==> config.mk <==
export PLATFORM = asap7
export DESIGN_NAME = mux_scan_sel
export DESIGN_NICKNAME = d
export VERILOG_FILES = /design/src/rtl/mux_scan_sel.sv
export SDC_FILE = /design/constraint.sdc
export NUM_CORES = 1
export LEC_CHECK = 0
export BUFFER_PORTS_ARGS = -buffer_cell BUFx2_ASAP7_75t_R
export CAP_MARGIN = 25
export CORE_MARGIN = 1.2
export CORE_UTILIZATION = 53
export CORNER = TC
export DETAILED_ROUTE_END_ITERATION = 8
export PLACE_DENSITY = 0.82
export SLEW_MARGIN = 20
export SYNTH_ARGS = -nofsm -noshare
export SYNTH_HDL_FRONTEND = slang
export SYNTH_SLANG_ARGS = --single-unit
export TNS_END_PERCENT = 10
==> constraint.sdc <==
# times in ps, capacitances in fF
create_clock -name clk -period 265 [get_ports clk]
set_input_delay 66.25 -clock clk [delete_from_list [all_inputs] [get_ports clk]]
set_output_delay 66.25 -clock clk [all_outputs]
set_load 1 [all_outputs]
==> src/rtl/mux_scan_sel.sv <==
// Registered NUM_CH:1 multiplexer with manual select or round-robin scan and a programmable dwell.
// Optional per-channel scan enable mask: define MUX_SCAN_MASK_EN to add the ch_mask port.
module mux_scan_sel #(
  parameter int unsigned NUM_CH  = 4,
  parameter int unsigned WIDTH   = 8,
  parameter int unsigned SEL_W   = (NUM_CH > 1) ? $clog2(NUM_CH) : 1,
  parameter int unsigned DWELL_W = 8
) (
  input  logic                    clk,
  input  logic                    rst_n,
  input  logic [NUM_CH*WIDTH-1:0] din,
  input  logic                    en,
  input  logic                    mode,
  input  logic [SEL_W-1:0]        sel_in,
  input  logic [DWELL_W-1:0]      dwell,
`ifdef MUX_SCAN_MASK_EN
  input  logic [NUM_CH-1:0]       ch_mask,
`endif
  output logic [WIDTH-1:0]        dout,
  output logic [SEL_W-1:0]        sel_out,
  output logic                    valid,
  output logic                    wrap
);

  typedef enum logic [1:0] {IDLE, MANUAL, SCAN} state_t;

  state_t             state, state_d;
  logic [SEL_W-1:0]   ch, ch_d;
  logic [DWELL_W-1:0] cnt, cnt_d;
  logic               wpend, wpend_d;
  logic [WIDTH-1:0]   dout_d;
  logic [SEL_W-1:0]   sel_d;
  logic               valid_d, wrap_d;
  logic [NUM_CH-1:0]  mask;
  logic [SEL_W-1:0]   eff_ch, nxt;
  logic [DWELL_W-1:0] eff_cnt;

`ifdef MUX_SCAN_MASK_EN
  assign mask = ch_mask;
`else
  assign mask = '1;
`endif

  // Out-of-range indices yield zero.
  function automatic logic [WIDTH-1:0] pick(input logic [NUM_CH*WIDTH-1:0] bus,
                                            input logic [SEL_W-1:0] idx);
    logic [WIDTH-1:0] r;
    r = '0;
    for (int unsigned k = 0; k < NUM_CH; k++)
      if (SEL_W'(k) == idx) r = bus[k*WIDTH +: WIDTH];
    return r;
  endfunction

  // Next enabled channel after c, searched cyclically; c itself if it is the only one.
  function automatic logic [SEL_W-1:0] next_en(input logic [SEL_W-1:0] c,
                                               input logic [NUM_CH-1:0] m);
    logic [SEL_W-1:0] r;
    logic             found;
    int unsigned      j;
    r     = c;
    found = 1'b0;
    for (int unsigned i = 1; i <= NUM_CH; i++) begin
      j = (32'(c) + i) % NUM_CH;
      if (!found && m[j]) begin
        r     = SEL_W'(j);
        found = 1'b1;
      end
    end
    return r;
  endfunction

  // Outside SCAN, ch/cnt are held at 0, so the scan entry edge naturally starts
  // from channel 0 (or the lowest enabled channel when the mask excludes 0).
  always_comb begin
    state_d = state;
    dout_d  = dout;
    sel_d   = sel_out;
    valid_d = 1'b0;
    wrap_d  = 1'b0;
    ch_d    = '0;
    cnt_d   = '0;
    wpend_d = 1'b0;
    eff_ch  = ch;
    eff_cnt = cnt;
    nxt     = ch;
    if (!en) begin
      state_d = IDLE;
    end else if (!mode) begin
      state_d = MANUAL;
      dout_d  = pick(din, sel_in);
      sel_d   = sel_in;
      valid_d = (32'(sel_in) < NUM_CH);
    end else begin
      state_d = SCAN;
      if (mask != '0) begin
        if (!mask[ch]) begin
          eff_ch  = next_en(ch, mask);
          eff_cnt = '0;
        end
        dout_d  = pick(din, eff_ch);
        sel_d   = eff_ch;
        valid_d = 1'b1;
        wrap_d  = (state == SCAN) && wpend;
        if (eff_cnt >= dwell) begin
          nxt     = next_en(eff_ch, mask);
          ch_d    = nxt;
          wpend_d = (nxt <= eff_ch);
        end else begin
          ch_d  = eff_ch;
          cnt_d = eff_cnt + 1'b1;
        end
      end
    end
  end

  always_ff @(posedge clk) begin
    if (!rst_n) begin
      state   <= IDLE;
      ch      <= '0;
      cnt     <= '0;
      wpend   <= 1'b0;
      dout    <= '0;
      sel_out <= '0;
      valid   <= 1'b0;
      wrap    <= 1'b0;
    end else begin
      state   <= state_d;
      ch      <= ch_d;
      cnt     <= cnt_d;
      wpend   <= wpend_d;
      dout    <= dout_d;
      sel_out <= sel_d;
      valid   <= valid_d;
      wrap    <= wrap_d;
    end
  end

endmodule

==> reports/qor.yml, run 1 <==
mostFrequentLayoutCell: "BUFx2"
slowest_delay_ps: 72
rows: 25
peakVddDrop_mv: 2.53
worstMarginPinSlew_ps: 72.6
max_slew_margin: 0.773
hold_buffers: 0
grt_pass1_vias: 2021
yosys_warnings: 1
final_cells: 334
synth_area_leaders: "DFFHQNx1 (28%), OA211x2 (14%), NAND2x1 (7.4%)"
hold_viol: 0
finalSetupTns_ps: 0
post-route-util: 0.694
maxCapViolations: 0
clock_sinks: 25
grt_use_m2: 0.170
synth.avg_cell_area_um2: 0.117
fin_crit_sh: 0.964
synth_ff_type: "DFFHQNx1"
vias_per_cell: 6.35
cts_setup_buffers: 0
syn_area_um2: 25.9
grt_first_pass_wirelength_um: 857
synthArstFlopShare: 0
synth_comb_area_leader: "compound AO/OA/AOI/OAI gates"
routedWlPerCell_um: 1.60
synth-seq-cells: 25
setup_viol: 0
pin_count: 58
r2r-start: "cnt[7]"
routed_wl_um: 533
ys_types: 25
p_total_uw: 264
hold_ws_ps: 37.3
arrival_ps: 308
fp.coreArea_um2: 46.7
synth_area_leader_cell: "DFFHQNx1"
cts.repair.resized: 0
syn-instance-count: 222
final.setup_skew_ps: 6.20
cp_max_fo: 3
m4_usage: 0.0245
cpMaxStageDelayCell: "DFFHQNx1"
crit_type: "reg2reg"
clk_latency_ps: 52
yosysSeqAreaShare: 0.282
drtAntennaViolNets: 0
cts_tree: "built"
yosys.area_share.simple: 0.234
grt_max_degree: 23
drive_gt1_frac: 0.556
dieArea_um2: 88.1
initial_utilization: 0.554
fin_nets: 331
die_y_um: 9.39
clockBufferDepth: 2
synth_top_area_frac: 0.282
fin_crit_ps: 255
rsz0062_at_grt: "no"
grt_usage: 0.0751
dp_hpwl_um: 435
cts_root_buffer: "BUFx2"
drv_slew: 0
htree_levels: 1
leakage_uw: 0.0287
clk_pin_slew_ps: 46
drcViolationCount: 0
port_buffers: 57
syn-num-nets: 268
numPlacedInstances: 330
m3_usage: 0.136
grt-busiest-layer: "M2"
cellPowerDensity_mw_per_mm2: 8150
die_w_um: 9.39
cp-end-kind: "register"
area_growth_pct: 25.2
most-common-layout-cells: "BUFx2 (60), INVx1 (35), OA211x2 (31)"
drtIter0Drc: 15
cp.required_ps: 318
overflow: 0
cts_buffers: 3
clock.fmax_mhz: 3920
drt_first_pass_iters: 2
cp-start-kind: "register"
status: "finished, final reports clean"
cp-startpoint: "cnt[7]"
gp_congestion: 0.508
synth-xor-area-share: 0.0310
via_count: 2120
diodes: 0
hold_path_class: "in2reg"
min_from: "en"
synth-compound-area-share: 0.339
path_cells: "XNOR2x2 -> OR3x1 -> OA21x2 -> BUFx3 -> OA221x2 -> AO31x2"
synth_fa_ha_area_frac: 0.0107
==> report_power, final <==
group	leakage [uW]	switching [uW]	internal [uW]
Combinational	0.0223	26.1	35.6
Sequential	0.00556	2.24	115
Clock	0.000921	36.1	49.1
Total	0.0287	64.4	200
==> sequential cells by signal, summed over array words and instances, names as in the netlist <==
name	flops
ch	2
cnt	8
dout	8
sel_out	2
state	2
valid	1
wpend	1
wrap	1
==> worst max-delay path, delay by kind of cell, from the launching register on <==
family	cells	cell delay [ps]
AOI/OAI and AO/OA	3	87
and+or+nand+nor	1	34
xor gates and xnor gates	1	41
buffers and inverters	1	21
DFF	1	72
==> cell type report <==
| cell class | instances | area (um2) |
|---|---|---|
| multi-input combinational | 148 | 15.9 |
| fill | 291 | 14.3 |
| sequential | 25 | 7.29 |
| timing repair buffer | 72 | 5.53 |
| inverter | 35 | 1.53 |
| tap | 50 | 1.46 |
| clock buffer | 4 | 0.656 |
==> Yosys cell counts (3+ instances only) <==
| master | instances |
|---|---|
| BUFx2 | 11 |
| AO21x1 | 9 |
| AND3x1 | 8 |
| DFFHQNx1 | 25 |
| OA21x2 | 9 |
| OA211x2 | 31 |
| AND2x2 | 20 |
| INVx1 | 35 |
| NOR2x1 | 10 |
| XNOR2x2 | 3 |
| AO222x2 | 8 |
| NAND2x1 | 22 |
| OR3x1 | 4 |
| OAI21x1 | 10 |
| OR2x2 | 3 |
==> kinds of logic (layout without fill, tap and decap cells) <==
| logic type | Yosys count | count (layout) |
|---|---|---|
| AO/OA/AOI/OAI | 72 | 72 |
| XOR/XNOR | 5 | 5 |
| adder cells (fa/ha/maj) | 2 | 2 |
| buffers and inverters | 49 | 111 |
| flip-flops | 25 | 25 |
| AND/OR/NAND/NOR | 69 | 69 |
==> through the flow <==
step	worst slack, ps	area [um2]
6_report	9.62	32.4
5_1_grt	3.16	32.4
4_1_cts	11.0	32.4
3_5_place_dp	-2.01	31.7
3_3_place_gp	1.08	31.7
2_1_floorplan	15.7	25.9
==> metal layers <==
metal / wire (um) / vias to the layer above
M7: 0 / -
M6: 0 / 0
M5: 39 / 0
M4: 49 / 35
M3: 242 / 116
M2: 202 / 1078
M1: - / 891
==> worst paths after layout <==
check / endpoint / slack [ps] / depth (start not counted)
worst max-delay path: ch[1] / 10 / 6
worst min-delay path: state[1] / 37 / 2
worst max register to register: ch[1] / 10 / 6
worst min register to register: wrap / 49 / 1
No activity file was read; power rests on OpenSTA's default activity.
==> run 2: changes to the inputs <==
--- a/config.mk
+++ b/config.mk
@@ -5,10 +5,12 @@
 export SDC_FILE = /design/constraint.sdc
 export NUM_CORES = 1
 export LEC_CHECK = 0
+export ABC_AREA = 1
 export BUFFER_PORTS_ARGS = -buffer_cell BUFx2_ASAP7_75t_R
 export CAP_MARGIN = 25
+export CORE_ASPECT_RATIO = 0.9
 export CORE_MARGIN = 1.2
-export CORE_UTILIZATION = 53
+export CORE_UTILIZATION = 54
 export CORNER = TC
 export DETAILED_ROUTE_END_ITERATION = 8
 export PLACE_DENSITY = 0.82
==> run 2 against run 1 <==
Via count up 7.2%; setup slack improved by 7.9 ps; cell count increased by 6.3%; critical path depth grew 2; sequential power is essentially flat; clock skew down 1.9 ps; largest cell class unchanged; clock-buffer cell count is the same; power is 3.1% higher; global-route usage grew 0.36 points; cell area is 9.0% higher; critical endpoint unchanged; utilization shrank 0.73 points; die area is 6.5% higher.
==> reports/qor.yml, run 2 <==
diodes: 0
leakage_uw: 0.0297
cellPowerDensity_mw_per_mm2: 7710
reg2regPathDepth: 8
die_y_um: 9.31
initial_utilization: 0.557
synthArstFlopShare: 0
syn-num-nets: 286
maxCapViolations: 0
cts_buffers: 3
mostFrequentLayoutCell: "BUFx2"
synth_top_area_frac: 0.255
gp_congestion: 0.547
clock_sinks: 25
routed_wl_um: 581
hold_path_class: "in2reg"
synth_area_leaders: "DFFHQNx1 (25%), AOI21x1 (13%), AOI22x1 (8.1%)"
path_cells: "XOR2x2 -> NAND2x1 -> NOR2x2 -> INVx1 -> OAI21x1 -> BUFx3 -> NAND2x1 -> AOI21x1"
peakVddDrop_mv: 2.98
dieArea_um2: 93.8
vias_per_cell: 6.40
clk_latency_ps: 52
final.setup_skew_ps: 4.28
fin_nets: 352
fin_crit_ps: 247
min_path_cells: 3
cp.required_ps: 302
cp-start-kind: "register"
arrival_ps: 284
dp_hpwl_um: 475
synth_area_leader_cell: "DFFHQNx1"
yosys_warnings: 1
overflow: 0
path_delay_family: "flip-flops"
syn-instance-count: 240
cts_root_buffer: "BUFx2"
grt_pass1_vias: 2201
cts_tree: "built"
most-common-layout-cells: "BUFx2 (60), AOI21x1 (32), INVx1 (30)"
hold_buffers: 0
grt_first_pass_wirelength_um: 967
cts_setup_buffers: 0
routedWlPerCell_um: 1.64
fp.coreArea_um2: 51.4
setup_viol: 0
slowest_delay_ps: 82
drtIter0Drc: 20
synth.avg_cell_area_um2: 0.119
fin_crit_sh: 0.934
max_slew_margin: 0.668
cts.repair.resized: 0
clockBufferDepth: 2
status: "finished, final reports clean"
cp-startpoint: "cnt[5]"
pin_count: 58
via_count: 2273
clock.fmax_mhz: 4040
cp_num_cells: 8
drt_first_pass_iters: 3
ys_types: 25
cp_common_cell: "NAND2x1"
die_w_um: 10.1
cpMaxStageDelayCell: "DFFHQNx1"
synthMostInstantiatedCell: "AOI21x1"
rsz0062_at_grt: "no"
hold_viol: 0
grt_usage: 0.0787
clk_pin_slew_ps: 48
htree_levels: 1
netlist_top_cells_count: "AOI21x1 (32), INVx1 (30), DFFHQNx1 (25), NOR2x1 (20)"
port_buffers: 57
r2r-start: "cnt[5]"
synth-seq-cells: 25
grt_max_degree: 16
path_buf_inv: 2
drcViolationCount: 0
p_total_uw: 272
drive_gt1_frac: 0.380
drtAntennaViolNets: 0
yosysSeqAreaShare: 0.255
top_regs: "cnt x8, dout x8"
rows: 25
finalSetupTns_ps: 0
cp-end-kind: "register"
syn_area_um2: 28.6
min_from: "din[26]"
area_growth_pct: 23.3
synth_ff_type: "DFFHQNx1"
crit_type: "reg2reg"
cp_max_fo: 6
drv_slew: 0
worstMarginPinSlew_ps: 106
-- run 2: changes by cell type after synthesis, sizes merged, moves of 8 or more --
| cell | change |
|---|---|
| OA211 | -31 |
| AO222 | -8 |
| NAND2 | -9 |
| AOI22 | +16 |
| NOR2 | +13 |
| AOI21 | +32 |
-- run 2: layer usage --
layer  wire length (um)  GRT usage
M4                   77     0.0218
M2                  211      0.191
M3                  259      0.140
M6                    0          0
M5                   33     0.0317
M7                    0          0
-- run 2: cell type report --
class / count / area [um2]
clock buffer: 4 / 0.656
fill: 298 / 16.1
inverter: 34 / 1.59
multi-input combinational: 174 / 19.2
sequential: 25 / 7.29
tap: 50 / 1.46
timing repair buffer: 68 / 5.12
-- run 2: worst paths after layout --
check | to | slack [ps]
max reg2reg | ch[1] | 18
min reg2reg | wrap | 49
min | dout[2] | 29
max | ch[1] | 18
-- run 2: cells by family (layout without fill, tap and decap cells) --
| logic type | count (synthesis) | count (layout) | share of synthesized area |
|---|---|---|---|
| compound gates | 82 | 82 | 0.330 |
| simple gates | 81 | 81 | 0.278 |
| buf+inv | 41 | 106 | 0.0754 |
| flops | 25 | 25 | 0.255 |
| xor+xnor | 11 | 11 | 0.0616 |
-- run 2: where the power goes --
part | internal [uW] | leakage (uW) | switching [uW] | total, uW
Sequential | 115 | 0.00557 | 2.20 | 117
Clock | 49.1 | 0.000921 | 37.6 | 86.7
Combinational | 32.4 | 0.0232 | 36.0 | 68.5
Total | 196 | 0.0297 | 75.8 | 272
-- run 2: worst min-delay path: cells and delay by family --
| family | cells | cell delay [ps] |
|---|---|---|
| buffers and inverters | 1 | 17 |
| AO/OA/AOI/OAI | 2 | 20 |
-- run 2: through the flow --
stage	setup WS (ps)	instances	util	hold slack [ps]	area, um2
floorplan	28.3	240	-	49.7	28.6
global placement	13.6	351	0.674	50.6	34.6
detailed placement	10.4	351	0.674	50.6	34.6
CTS	15.1	355	0.687	30.0	35.3
global route	6.27	355	0.687	29.6	35.3
finish	17.5	355	0.687	29.0	35.3
==> run 3: changes to the inputs <==
--- a/config.mk
+++ b/config.mk
@@ -8,12 +8,14 @@
 export ABC_AREA = 1
 export BUFFER_PORTS_ARGS = -buffer_cell BUFx2_ASAP7_75t_R
 export CAP_MARGIN = 25
+export CELL_PAD_IN_SITES_DETAIL_PLACEMENT = 0
+export CELL_PAD_IN_SITES_GLOBAL_PLACEMENT = 2
 export CORE_ASPECT_RATIO = 0.9
 export CORE_MARGIN = 1.2
-export CORE_UTILIZATION = 54
+export CORE_UTILIZATION = 33
 export CORNER = TC
 export DETAILED_ROUTE_END_ITERATION = 8
-export PLACE_DENSITY = 0.82
+export PLACE_DENSITY_LB_ADDON = 0.1
 export SLEW_MARGIN = 20
 export SYNTH_ARGS = -nofsm -noshare
 export SYNTH_HDL_FRONTEND = slang
==> run 3 against run 2 <==
Power is 1.1% higher; clock skew up 0.34 ps; non-clock buffer count up 3; die area is 46% higher; critical path depth fell by 1; global-route usage down 1.7 points; worst hold slack worse by 1.2 ps; sequential power barely moved; wire length grew 16%; register-to-register slack better by 3 ps; setup slack better by 2.6 ps; clock-buffer cell count stayed put; critical path type unchanged; critical endpoint is now wpend; largest cell class unchanged.
==> reports/qor.yml, run 3 (synthesized netlist as in run 2, its figures left out) <==
status: "finished, final reports clean"
area_growth_pct: 25.8
clk_pin_slew_ps: 50
drive_gt1_frac: 0.386
grt_pass1_vias: 2178
cts_setup_buffers: 0
htree_levels: 1
drtAntennaViolNets: 0
dp_hpwl_um: 534
fin_crit_sh: 0.924
seqPwrFrac: 0.426
arrival_ps: 288
rsz0062_at_grt: "no"
clockBufferDepth: 2
crit_type: "reg2reg"
worstMarginPinSlew_ps: 120
clkPwrFrac: 0.321
drcViolationCount: 0
peakVddDrop_mv: 3.37
hold_viol: 0
pin_count: 58
cp.required_ps: 308
fin_nets: 355
cp-start-kind: "register"
clk_latency_ps: 53
drv_slew: 0
cts_tree: "built"
hold_path_class: "in2reg"
intPower_uw: 197
fp.coreArea_um2: 84.4
hold_buffers: 0
combPwrFrac: 0.253
fin_crit_ps: 245
cp-end-kind: "register"
most-common-layout-cells: "BUFx2 (60), AOI21x1 (32), INVx1 (30)"
routed_wl_um: 673
setup_viol: 0
dp_slack_ps: 10.8
final.setup_skew_ps: 4.62
vias_per_cell: 6.17
clock_sinks: 25
mostFrequentLayoutCell: "BUFx2"
cp_max_fo: 5
via_count: 2296
routedWlPerCell_um: 1.81
port_buffers: 57
switchingPower_uw: 78.0
diodes: 0
rows: 32
grt_first_pass_wirelength_mm: 1.06
max_slew_margin: 0.624
clock.fmax_mhz: 4080
grt_max_degree: 17
overflow: 0
p_sw_frac: 0.284
drt_first_pass_iters: 2
die_w_um: 12.2
gp_congestion: 0.522
leakage_uw: 0.0304
initial_utilization: 0.339
die_y_um: 11.2
cts.repair.resized: 0
drtIter0Drc: 33
dieArea_um2: 137
cts_root_buffer: "BUFx2"
cellPowerDensity_mw_per_mm2: 7640
nFillCells: 480
grt_usage: 0.0620
cts_buffers: 3
setup_slack_ps: 20.2
finalSetupTns_ps: 0
maxCapViolations: 0
top_regs: "cnt x8, dout x8"
run 3: cell types whose count changed in the layout (fill, tap and decap cells not counted):
cell,before,now
BUFx3,11,13
BUFx6f,0,1
run 3: area by class of cell:
type | instances | area (um2) | area share
Multi-Input combinational cell | 174 | 19.2 | 0.533
Timing Repair Buffer | 71 | 5.44 | 0.151
Sequential cell | 25 | 7.29 | 0.202
Tap cell | 64 | 1.87 | 0.0518
Inverter | 34 | 1.59 | 0.0441
Clock buffer | 4 | 0.656 | 0.0182
run 3: path summary, 6_finish.rpt:
| kind | startpoint | slack [ps] | depth (start not counted) | endpoint |
|---|---|---|---|---|
| setup reg to reg | cnt[7] | 20 | 7 | wpend |
| hold / removal | din[29] | 28 | 3 | dout[5] |
| hold reg to reg | state[0] | 49 | 1 | wrap |
| setup / recovery | cnt[7] | 20 | 7 | wpend |
run 3: per-stage QoR:
stage	power [uW]	hold slack (ps)	std cells	util	cell area [um2]
final	275	27.9	372	0.427	36.0
after global routing	285	24.8	372	0.427	36.0
after CTS	278	26.6	372	0.427	36.0
after detailed placement	192	50.4	368	0.419	35.4
after global placement	193	50.3	368	0.419	35.4
after floorplan	164	49.7	240	-	28.6
run 3: power by group through the flow:
stage | combinational [uW] | clock [uW] | sequential [uW]
after floorplan | 42.3 | 0 | 122
after global placement | 70.4 | 0 | 122
after detailed placement | 70.1 | 0 | 122
after CTS | 70.3 | 90.3 | 117
after global routing | 74.1 | 93.4 | 118
final | 69.7 | 88.4 | 117
run 3: worst max-delay path, cell delays in order (launching register included):
cell,delay [ps]
DFFHQNx1,82
XOR2x2,46
NAND2x2,11
NOR2x2,13
INVx1,11
OAI21x1,21
BUFx3,26
AND3x1,24
run 3: layer usage:
metal | vias to the layer above | global-route usage | wire length [um]
M1 | 940 | - | -
M2 | 1227 | 0.153 | 311
M7 | - | 0 | 0
M5 | 0 | 0.0192 | 30
M6 | 0 | 0 | 0
M4 | 30 | 0.0222 | 52
M3 | 99 | 0.109 | 278
